### src/rtl/div_pkg.sv
// Shared widths, FSM state type and constants for the 32/16 divider.
// Imported by div_step and seq_divider_32by16.
package div_pkg;

   localparam int DIVIDEND_W = 32;
   localparam int DIVISOR_W  = 16;
   localparam int CNT_W      = 5;

   localparam logic [DIVIDEND_W-1:0] DIV_ZERO_Q = 32'hFFFF_FFFF;

   typedef enum logic [1:0] {
      IDLE,
      RUN,
      DONE
   } div_state_t;

endpackage

### src/rtl/div_step.sv
// One restoring-division step: compare the 17-bit trial value with the
// divisor and subtract when it fits, yielding the next quotient bit.
module div_step
   import div_pkg::*;
(
   input  logic [DIVISOR_W:0]   i_t,
   input  logic [DIVISOR_W-1:0] i_d,
   output logic [DIVISOR_W:0]   o_r,
   output logic                 o_qbit
);

   logic [DIVISOR_W:0] w_d_ext;
   logic [DIVISOR_W:0] w_diff;

   assign w_d_ext = {1'b0, i_d};
   assign w_diff  = i_t - w_d_ext;

   // keep the difference only when the divisor fits into the trial value
   always_comb begin
      o_qbit = 1'b0;
      o_r    = i_t;
      if (i_t >= w_d_ext) begin
         o_qbit = 1'b1;
         o_r    = w_diff;
      end
   end

endmodule

### src/rtl/seq_divider_32by16.sv
// Sequential unsigned restoring divider, 32-bit by 16-bit, 1 bit/clock.
// Option: DIV_ZERO_EARLY_EN finishes a zero-divisor request immediately.
module seq_divider_32by16
   import div_pkg::*;
(
   input  logic                  clk,
   input  logic                  rst_n,
   input  logic                  start,
   input  logic [DIVIDEND_W-1:0] dividend,
   input  logic [DIVISOR_W-1:0]  divisor,
   output logic                  busy,
   output logic                  done,
   output logic [DIVIDEND_W-1:0] quotient,
   output logic [DIVISOR_W-1:0]  remainder,
   output logic                  div_by_zero
);

   div_state_t r_state;
   div_state_t w_state_next;

   logic [DIVIDEND_W-1:0] r_q;
   logic [DIVISOR_W:0]    r_r;
   logic [DIVISOR_W-1:0]  r_d;
   logic [CNT_W-1:0]      r_cnt;
   logic [DIVIDEND_W-1:0] r_quot;
   logic [DIVISOR_W-1:0]  r_rem;

   logic [DIVISOR_W:0]    w_t;
   logic [DIVISOR_W:0]    w_r_next;
   logic                  w_qbit;
   logic [DIVIDEND_W-1:0] w_q_next;
   logic                  w_accept;
   logic                  w_last;
   logic                  w_early_zero;
   logic                  w_unused;

   // the partial remainder never exceeds the divisor, so its top bit
   // only exists to hold the trial value during the compare
   assign w_unused = r_r[DIVISOR_W];

   assign w_t      = {r_r[DIVISOR_W-1:0], r_q[DIVIDEND_W-1]};
   assign w_q_next = {r_q[DIVIDEND_W-2:0], w_qbit};
   assign w_accept = (r_state == IDLE) && start;
   assign w_last   = (r_cnt == {CNT_W{1'b1}});

`ifdef DIV_ZERO_EARLY_EN
   assign w_early_zero = (divisor == '0);
`else
   assign w_early_zero = 1'b0;
`endif

   div_step u_step (
      .i_t    (w_t),
      .i_d    (r_d),
      .o_r    (w_r_next),
      .o_qbit (w_qbit)
   );

   // state register
   always_ff @(posedge clk or negedge rst_n) begin
      if (!rst_n) begin
         r_state <= IDLE;
      end else begin
         r_state <= w_state_next;
      end
   end

   // next-state logic: IDLE -> RUN -> DONE -> IDLE
   always_comb begin
      w_state_next = r_state;
      unique case (r_state)
         IDLE: begin
            if (start) begin
               w_state_next = w_early_zero ? DONE : RUN;
            end
         end
         RUN: begin
            if (w_last) begin
               w_state_next = DONE;
            end
         end
         DONE: begin
            w_state_next = IDLE;
         end
         default: begin
            w_state_next = IDLE;
         end
      endcase
   end

   // operand latch, shift registers, counter and result registers
   always_ff @(posedge clk or negedge rst_n) begin
      if (!rst_n) begin
         r_q    <= '0;
         r_r    <= '0;
         r_d    <= '0;
         r_cnt  <= '0;
         r_quot <= '0;
         r_rem  <= '0;
      end else if (w_accept) begin
         r_d   <= divisor;
         r_q   <= dividend;
         r_r   <= '0;
         r_cnt <= '0;
         if (w_early_zero) begin
            r_quot <= DIV_ZERO_Q;
            r_rem  <= dividend[DIVISOR_W-1:0];
         end
      end else if (r_state == RUN) begin
         r_q   <= w_q_next;
         r_r   <= w_r_next;
         r_cnt <= r_cnt + CNT_W'(1);
         if (w_last) begin
            r_quot <= w_q_next;
            r_rem  <= w_r_next[DIVISOR_W-1:0];
         end
      end
   end

`ifdef DIV_ZERO_EARLY_EN
   logic r_dbz;

   // zero-divisor flag follows every accepted request
   always_ff @(posedge clk or negedge rst_n) begin
      if (!rst_n) begin
         r_dbz <= 1'b0;
      end else if (w_accept) begin
         r_dbz <= w_early_zero;
      end
   end

   assign div_by_zero = r_dbz;
`else
   assign div_by_zero = 1'b0;
`endif

   assign busy      = (r_state != IDLE);
   assign done      = (r_state == DONE);
   assign quotient  = r_quot;
   assign remainder = r_rem;

endmodule

### config.mk
export PLATFORM = ihp-sg13g2
export DESIGN_NAME = seq_divider_32by16
export DESIGN_NICKNAME = d
export VERILOG_FILES = /design/src/rtl/div_pkg.sv /design/src/rtl/div_step.sv /design/src/rtl/seq_divider_32by16.sv
export SDC_FILE = /design/constraint.sdc
export NUM_CORES = 1
export LEC_CHECK = 0
export ABC_AREA = 1
export BUFFER_PORTS_ARGS = -buffer_cell sg13g2_buf_2
export CORE_ASPECT_RATIO = 1.5
export CORE_MARGIN = 30
export CORE_UTILIZATION = 35
export CTS_CLUSTER_SIZE = 8
export DETAILED_ROUTE_END_ITERATION = 8
export PLACE_DENSITY = 0.53
export SKIP_LAST_GASP = 1
export SYNTH_ARGS = -nofsm -noshare
export SYNTH_HDL_FRONTEND = slang
export SYNTH_HIERARCHICAL = 1
export SYNTH_SLANG_ARGS = --single-unit
### constraint.sdc
create_clock -name clk -period 1.9 [get_ports clk]
set_clock_uncertainty 0.1 [all_clocks]
set_input_delay 0.19 -clock clk [delete_from_list [all_inputs] [get_ports clk]]
set_output_delay 0.19 -clock clk [all_outputs]
set_load 0.005 [all_outputs]
==> summary.md, run 1 <==
| Metric | Value |
|---|---|
| Min setup slack post-route | -0.453 ns |
| Initial Utilization | a little over a third |
| Site row count | 56 |
| Flop-to-flop setup slack | -0.45 ns |
| Worst vdd ir | 9760 uV |
| Initial antenna violation count | 0 |
| Vias in the first global route | 5888 |
| Logic gate share of total power | 36.1% |
| Worst Tran Pin Value | 0.375 ns |
| Max-Cap Viols | 0 |
| CTS buffer count | 49 |
| I/O Buffers | 100 |
| Post-route DRC | 0 |
| Syn Inst Count | 670 |
| GRT Metal2 Usage | 15.8% |
| Post-route ant nets | 0 |
| Synthesis-to-finish area growth | 40.1% |
| DRT Pass-1 Iters | 4 |
| Max-fanout violation count | 1 |
| Maximum clock frequency | 425 MHz |
| I/O pin count | 102 |
| Nets | 1043 |
| Total Wirelength | 25700 um |
| RSZ-0062 raised after global routing | yes |
| Iteration-0 DRC Markers | 206 |
| Die X | just over 200 um |
| Post-DP HPWL | 18800 um |
| Fraction of layout cells with a size suffix above 1 | 23.1% |
| Slew HR | 85.0% |
| GR Util Metal3 | 9.75% |
| Routed WL per cell | 25.8 um |
| Switching share of total power | 29.2% |
| CP Data Arrival Time | 2.50 ns |
| Worst r2r path cells | 26 |
| Failing checks | max-fanout violations, negative setup slack |
| Worst r2r dst | remainder[11]$_DFFE_PN0P_ |
| Worst Hold Class | input port to async pin |
| CTS tree | done |
| Core area | 30100 um^2 |
| Final Max Slew Viols | 0 |
| CTS clk-pin slew, worst paths | approximately 0.03 ns |
| Clock Latency Late Sink | between 0.3 and 0.4 ns |
| P per Cell Area | between 900 and 1000 nW/um^2 |
| Via density | 5.58 |
| Global-route wire length before repair | 40400 um |
| Post-layout util | between 40% and 50% |
| Metal4 usage | less than 1% |
| WP data required | about 2.1 ns |
| Final worst path period need | 2.35 ns |
| Final Wtd Congestion | ~0.53 |
| Crit-path max FO | 6 |
| Mapped cell area | roughly 11000 um^2 |
| Htree depth | 5 |
| P_leak | 1060 nW |
| Psw | 0.00414 W |
| Overall power | 0.0142 W |
| Fin. Hold Viols | 0 |
| GRT busiest layer | Metal2 |
| Ys Warns | 4 |
| Synthesized area per cell | 15.9 um^2 |
| Reg power frac | 39.2% |
| Tapcells | 0 |
| Post-Syn Nets | 721 |
| Pin count of the biggest net entering global routing | 17 |
| # setup viols final | 34 |
| Endpoint class of the critical path | flop |
| Internal power | 0.0100 W |
| Critical Path End | remainder[11]$_DFFE_PN0P_ |
| Fin Setup TNS | -13.97 ns |
| Status | finished with violations |
| Die Y-Extent | between 200 and 300 um |
| Root Driver | buf_8 |
| Clock share of power | between 20% and 30% |
| Dpl ws | -0.391 ns |
| Setup CP Type | flop to flop |
| Setup crit start kind | flop |
| Worst R2R Start | r_d[1]$_DFFE_PN0P_ |
| N_diodes | 0 |
| Critical Path Source | r_d[1]$_DFFE_PN0P_ |
| GRT overflow | 0 |
| CTS sink cnt | 119 |
| Clock Tree Buf Depth | 3 |
| Gr usage total | 6.24% |
| Fin crit share | 124% |
| Die area | 55500 um^2 |
| Total number of vias | 5577 |
cells in the final DEF, fill, tap and decap left out, types with 2 or more instances in the layout:
cell type	instances
nor2b_1	11
dlygate4sd3_1	48
nand2b_1	29
inv_2	4
nor2_1	22
a21oi_1	16
nor3_1	2
a22oi_1	32
dfrbpq_1	115
buf_1	142
dfrbpq_2	4
nand2_2	41
nor2_2	11
nand3_1	31
mux2_1	16
buf_8	39
inv_4	2
a21oi_2	2
buf_16	16
nand2_1	178
nand4_1	23
o21ai_1	28
inv_1	54
buf_2	109
xnor2_1	15
xor2_1	5
cell type report:
class / count / area, um^2
Inverter: 51 / 296
Timing Repair Buffer: 306 / 2960
Clock buffer: 49 / 1500
Tie cell: 1 / 7.26
Clock inverter: 9 / 49.0
Sequential cell: 119 / 5840
Multi-Input combinational cell: 464 / 4320
Fill cell: 1744 / 15100
worst max-delay path, cell delays in order, from the launching register on:
cell and delay (ns):
dfrbpq_2 0.18, inv_2 0.03, nor2_2 0.03, o21ai_1 0.12
buf_2 0.11, nand2_2 0.05, nand2_2 0.04, nand2_2 0.05
nand3_1 0.05, nand3_1 0.13, nand2_2 0.06, nand3_1 0.11
nand2_2 0.06, nand3_1 0.09, nand2_1 0.06, nand3_1 0.09
nand2_1 0.06, nand3_1 0.09, nand2_1 0.06, nand3_1 0.13
nand2_2 0.11, buf_8 0.11, nand2_2 0.05, nand2_2 0.04
nand2_2 0.07, nor2_2 0.08, nand2b_1 0.08
timing repair:
item	in CTS	in global routing
hold endpoints to repair	48	0
resized for setup	16	35
pin swaps	9	13
setup endpoints to repair	34	34
hold buffers	48	0
setup buffers	32	8
metrics by stage:
| step | cells | cell area (um^2) | hold slack [ns] |
|---|---|---|---|
| after global routing | 999 | 15000 | 0.00103 |
| after floorplan | 670 | 10700 | 0.169 |
| after global placement | 857 | 12200 | 0.178 |
| final | 999 | 15000 | 0.000254 |
| after CTS | 995 | 14800 | 0.00295 |
| after detailed placement | 857 | 12200 | 0.180 |
registers in the layout, summed over array words and instances (netlist names):
signal,count
r_r,16
r_q,32
remainder,16
r_d,16
quotient,32
r_cnt,5
r_state,2
worst min-delay path by stage:
stage                             start                        to  slack [ns]  cells past startpoint
2_1_floorplan       r_q[30]$_DFFE_PN0P_       r_q[30]$_DFFE_PN0P_        0.17                      2
3_3_place_gp    quotient[3]$_DFFE_PN0P_   quotient[3]$_DFFE_PN0P_        0.18                      2
3_5_place_dp   quotient[20]$_DFFE_PN0P_  quotient[20]$_DFFE_PN0P_        0.18                      2
4_1_cts                           rst_n      r_cnt[1]$_DFFE_PN0P_       0.003                      1
5_1_grt                           rst_n      r_cnt[1]$_DFFE_PN0P_       0.001                      1
6_report                          rst_n      r_cnt[1]$_DFFE_PN0P_      0.0003                      1
power groups by stage:
stage                     Combinational (W)  Sequential [W]  Clock (W)
after CTS                           0.00470         0.00556    0.00355
after floorplan                     0.00274         0.00548          0
final                               0.00511         0.00555    0.00351
after detailed placement            0.00426         0.00558          0
after global routing                0.00571         0.00567    0.00368
after global placement              0.00422         0.00557          0
metal layers:
metal | part of all wire, % | wire length (um)
Metal2 | 55 | 14100
Metal3 | 43 | 11100
Metal4 | 2.0 | 508
Metal5 | 0 | 0
No activity file was read; power rests on OpenSTA's default activity.
==> run 2, diff against run 1 <==
- SKIP_CTS_REPAIR_TIMING: unset -> 1
==> summary.md, run 2 (synthesized netlist as in run 1, its figures left out) <==
| Metric | Value |
|---|---|
| Iteration-0 DRC Markers | ~200 |
| Dpl cells | 857 |
| Clock Latency Late Sink | 0.37 ns |
| Gr usage total | between 5 and 6% |
| Vias in the first global route | between 5k and 6k |
| Die X | 203 um |
| Pin count of the biggest net entering global routing | 17 |
| DRT Metal2 WL | 14000 um |
| Via density | 5.62 |
| Fin. Hold Viols | 1 |
| CTS tree | done |
| I/O Buffers | 100 |
| Worst Tran Pin Value | 0.379 ns |
| Fin crit share | 121% |
| Routed WL per cell | between 20 and 30 um |
| CTS clk-pin slew, worst paths | ~0.030 ns |
| Post-route ant nets | 0 |
| Slew HR | between 80% and 90% |
| Worst path top cell family by delay | simple AND/OR/NAND/NOR gates |
| Core area | 30100 um^2 |
| Global-route wire length before repair | 38300 um |
| Commonest non-fill, non-tap cells in the layout | nand2_1, buf_1, dfrbpq_1 |
| Die Y-Extent | 274 um |
| CTS buffer count | 49 |
| # setup viols final | 34 |
| Setup crit start kind | flop |
| Register area | approximately 6000 um^2 |
| Critical-path top delay cell | dfrbpq_2 |
| Most common cell after layout, fill and taps aside | nand2_1 |
| Post-route DRC | 0 |
| Status | finished with violations |
| RSZ-0062 raised after global routing | yes |
| Final worst path period need | 2.31 ns |
| Die area | 55500 um^2 |
| Metal3 routed WL | 11000 um |
| Total number of vias | 5453 |
| Worst r2r path cells | 25 |
| Post-DP HPWL | 18800 um |
| CP most frequent cell | nand2_2 |
| Crit-path max FO | 6 |
| WP data required | 2.05 ns |
| GRT overflow | 0 |
| N_diodes | 0 |
| Total Wirelength | 25300 um |
| Worst hold slack | -0.00235 ns |
| Root Driver | buf_8 |
| Min setup slack post-route | -0.408 ns |
| Site row count | 56 |
| Synthesis-to-finish area growth | 38.0% |
| CTS sink cnt | 119 |
| P per Cell Area | roughly 940 nW/um^2 |
| Bufs and invs on worst path | 2 |
| Fillcell total | between 1.5k and 2k |
| CP max stage delay | 0.18 ns |
| Metal4 routed WL | about 300 um |
| Final Max Slew Viols | 0 |
| Fraction of layout cells with a size suffix above 1 | 23.4% |
| Nets | 1014 |
| Critical path depth in cells | 25 |
| Endpoint class of the critical path | flop |
| Worst Hold Class | input port to async pin |
| Worst vdd ir | 7720 uV |
| Htree depth | 5 |
| Setup CP Type | flop to flop |
| CP Data Arrival Time | 2.46 ns |
| Maximum clock frequency | 433 MHz |
| Tapcells | 0 |
| Clock Tree Buf Depth | 3 |
| Failing checks | negative hold slack, max-fanout violations, negative setup slack |
| Multi-input gate area | approximately 4300 um^2 |
| I/O pin count | 102 |
| Max-fanout violation count | 1 |
| P_leak | 1070 nW |
| Post-route insts no fill | between 900 and 1k |
| Max-Cap Viols | 0 |
| Initial Utilization | 35.5% |
| DRT Pass-1 Iters | 4 |
| Initial antenna violation count | 0 |
| Final Wtd Congestion | 0.535 |
run 2: changes by cell type in the layout (fill, tap and decap cells not counted):
cell | before | now
buf_2 | 109 | 105
nor2_2 | 11 | 13
buf_8 | 39 | 38
nor2_1 | 22 | 20
nand2_1 | 178 | 179
nand2_2 | 41 | 40
buf_1 | 142 | 118
run 2: metrics by stage:
step                util [%]  setup WS [ns]  total power [W]  area, um^2  TNS [ns]
finish                  49.0         -0.408           0.0139       14700    -12.30
floorplan                  -         -0.149          0.00822       10700     -2.68
CTS                     45.6         -0.412           0.0134       13700    -12.37
global placement        40.4         -0.339          0.00978       12200    -10.21
detailed placement      40.4         -0.391          0.00983       12200    -11.79
global route            49.0         -0.620           0.0147       14700    -19.27
run 2: cell type report:
class	instances	share of cell area, %
clock buffers	49	10.2
flip-flops and latches	119	39.6
repair buffers	277	18.5
tie cells	1	0.0492
multi-input cells	464	29.3
clock inverters	9	0.332
inverters	51	2.01
run 2: path summary, 6_finish.rpt:
path	endpoint	from	slack (ns)
max	remainder[11]$_DFFE_PN0P_	r_d[1]$_DFFE_PN0P_	-0.41
min	r_cnt[1]$_DFFE_PN0P_	rst_n	-0.002
max reg2reg	remainder[11]$_DFFE_PN0P_	r_d[1]$_DFFE_PN0P_	-0.41
max in group asynchronous	remainder[3]$_DFFE_PN0P_	rst_n	1.12
min reg2reg	quotient[29]$_DFFE_PN0P_	quotient[29]$_DFFE_PN0P_	0.19
min in group clk	quotient[29]$_DFFE_PN0P_	quotient[29]$_DFFE_PN0P_	0.19
run 2: where the power goes:
part           internal, W  switching [W]
clock              0.00250        0.00100
sequential         0.00505       0.000505
combinational      0.00226        0.00253
total              0.00982        0.00404
run 2: routing by layer:
metal   vias to the layer above  share of wire [%]  track usage [%]
Metal2                     2507                 55             14.9
Metal1                     2866                  -                -
Metal4                        2                1.2           0.0469
Metal3                       78                 43             9.56
Metal5                        -             0.0079                0
==> run 3, diff against run 2 <==
- PLACE_DENSITY: 0.53 -> unset
==> summary.md, run 3 (synthesized netlist as in run 1, its figures left out) <==
| Metric | Value |
|---|---|
| Synthesis-to-finish area growth | 37.7% |
| Core area | 30100 um^2 |
| Die X | just over 200 um |
| Die area | 55500 um^2 |
| Endpoint class of the critical path | flop |
| WP data required | 2.05 ns |
| Commonest non-fill, non-tap cells in the layout | nand2_1, dfrbpq_1, buf_1 |
| GRT overflow | 0 |
| Global-route wire length before repair | 36900 um |
| Root Driver | buf_8 |
| Worst R2R Start | r_d[0]$_DFFE_PN0P_ |
| Clock Tree Buf Depth | 3 |
| Min setup slack post-route | -0.354 ns |
| Max-fanout violation count | 1 |
| Tapcells | 0 |
| Gr usage total | 5.77% |
| CP Data Arrival Time | 2.40 ns |
| P per Cell Area | 936 nW/um^2 |
| Fin. Hold Viols | 0 |
| Iteration-0 DRC Markers | 221 |
| Crit-path max FO | 8 |
| Final worst path period need | 2.25 ns |
| Routed WL per cell | 25.4 um |
| Post-route DRC | 0 |
| Initial antenna violation count | 0 |
| Worst Tran Pin Value | around 0.35 ns |
| Clock Latency Late Sink | 0.37 ns |
| Status | finished with violations |
| Setup CP Type | flop to flop |
| Htree depth | 5 |
| Initial Utilization | 35.5% |
| RSZ-0062 raised after global routing | yes |
| Final Wtd Congestion | about 0.52 |
| CTS clk-pin slew, worst paths | roughly 0.02 ns |
| Pin count of the biggest net entering global routing | 17 |
| Vias in the first global route | 5332 |
| Worst Hold Class | input port to flop |
| Setup crit start kind | flop |
| Maximum clock frequency | 444 MHz |
| Dpl ws | -0.340 ns |
| Failing checks | max-fanout violations, negative setup slack |
| Total number of vias | 5331 |
| Slew HR | between 80% and 90% |
| CTS sink cnt | between 100 and 150 |
| Via density | 5.52 |
| Fin crit share | 119% |
| Total Wirelength | 24600 um |
| Fraction of layout cells with a size suffix above 1 | 23.3% |
| Worst vdd ir | about 17000 uV |
| CTS tree | done |
| I/O pin count | 102 |
| Post-DP HPWL | around 19000 um |
| Max-Cap Viols | 0 |
| Final Max Slew Viols | 0 |
| Post-layout util | between 40% and 50% |
| Site row count | 56 |
| # setup viols final | 34 |
| Most common cell after layout, fill and taps aside | nand2_1 |
| I/O Buffers | 100 |
| HP Start | start |
| P_leak | approximately 1100 nW |
| Critical Path Source | r_d[0]$_DFFE_PN0P_ |
| Nets | 1010 |
| Die Y-Extent | 274 um |
| Post-route ant nets | 0 |
| CTS buffer count | 49 |
| N_diodes | 0 |
| DRT Pass-1 Iters | 4 |
run 3: area by class of cell:
cell class                      count  area [um^2]
Clock buffer                       49         1500
Clock inverter                      9         49.0
Fill cell                        1757        15400
Inverter                           51          299
Multi-Input combinational cell    464         4300
Sequential cell                   119         5840
Tie cell                            1         7.26
Timing Repair Buffer              273         2720
run 3: path summary, 6_finish.rpt:
| path | endpoint | slack, ns | cells past startpoint |
|---|---|---|---|
| max | remainder[0]$_DFFE_PN0P_ | -0.35 | 25 |
| min reg2reg | quotient[27]$_DFFE_PN0P_ | 0.18 | 2 |
| max reg2reg | remainder[0]$_DFFE_PN0P_ | -0.35 | 25 |
| min | r_q[31]$_DFFE_PN0P_ | 0.06 | 5 |
| min in group asynchronous | quotient[17]$_DFFE_PN0P_ | 0.16 | 2 |
| max in group asynchronous | quotient[23]$_DFFE_PN0P_ | 1.19 | 3 |
run 3: critical path, stage by stage (launching register included):
cell and delay (ns):
dfrbpq_2 0.19, inv_4 0.03, nor2_2 0.03, o21ai_1 0.11
nand2_1 0.08, nand2_2 0.05, nand2_2 0.05, nand3_1 0.05
nand3_1 0.12, nand2_2 0.06, nand3_1 0.09, nand2_1 0.07
nand3_1 0.10, nand2_1 0.06, nand3_1 0.09, nand2_1 0.06
nand3_1 0.09, nand2_1 0.07, nand3_1 0.11, buf_2 0.14
buf_8 0.10, nand3_1 0.04, nand2_1 0.07, nand2_2 0.04
nor2_1 0.04, nand2b_1 0.09
run 3: power breakdown:
group	total [W]	internal, W	switching (W)
combinational	0.00471	0.00225	0.00246
sequential	0.00556	0.00505	0.000511
clock	0.00351	0.00250	0.00101
total	0.0138	0.00980	0.00397
run 3: metal layers:
metal	vias to the layer above	GRT usage [%]	wire (um)
Metal1	2857	-	-
Metal2	2390	15.2	14100
Metal3	84	8.61	10100
Metal4	0	0	389
Metal5	-	0	0
run 3: per-stage QoR:
step                power, W  std cells  hold slack [ns]  setup TNS, ns  cell area, um^2
global placement     0.00974        858            0.175          -8.83            12200
floorplan            0.00822        670            0.169          -2.68            10700
finish                0.0138        966           0.0600         -10.80            14700
CTS                   0.0134        916           -0.127         -10.54            13700
global route          0.0146        966           0.0623         -18.59            14700
detailed placement   0.00981        858            0.177          -9.98            12200
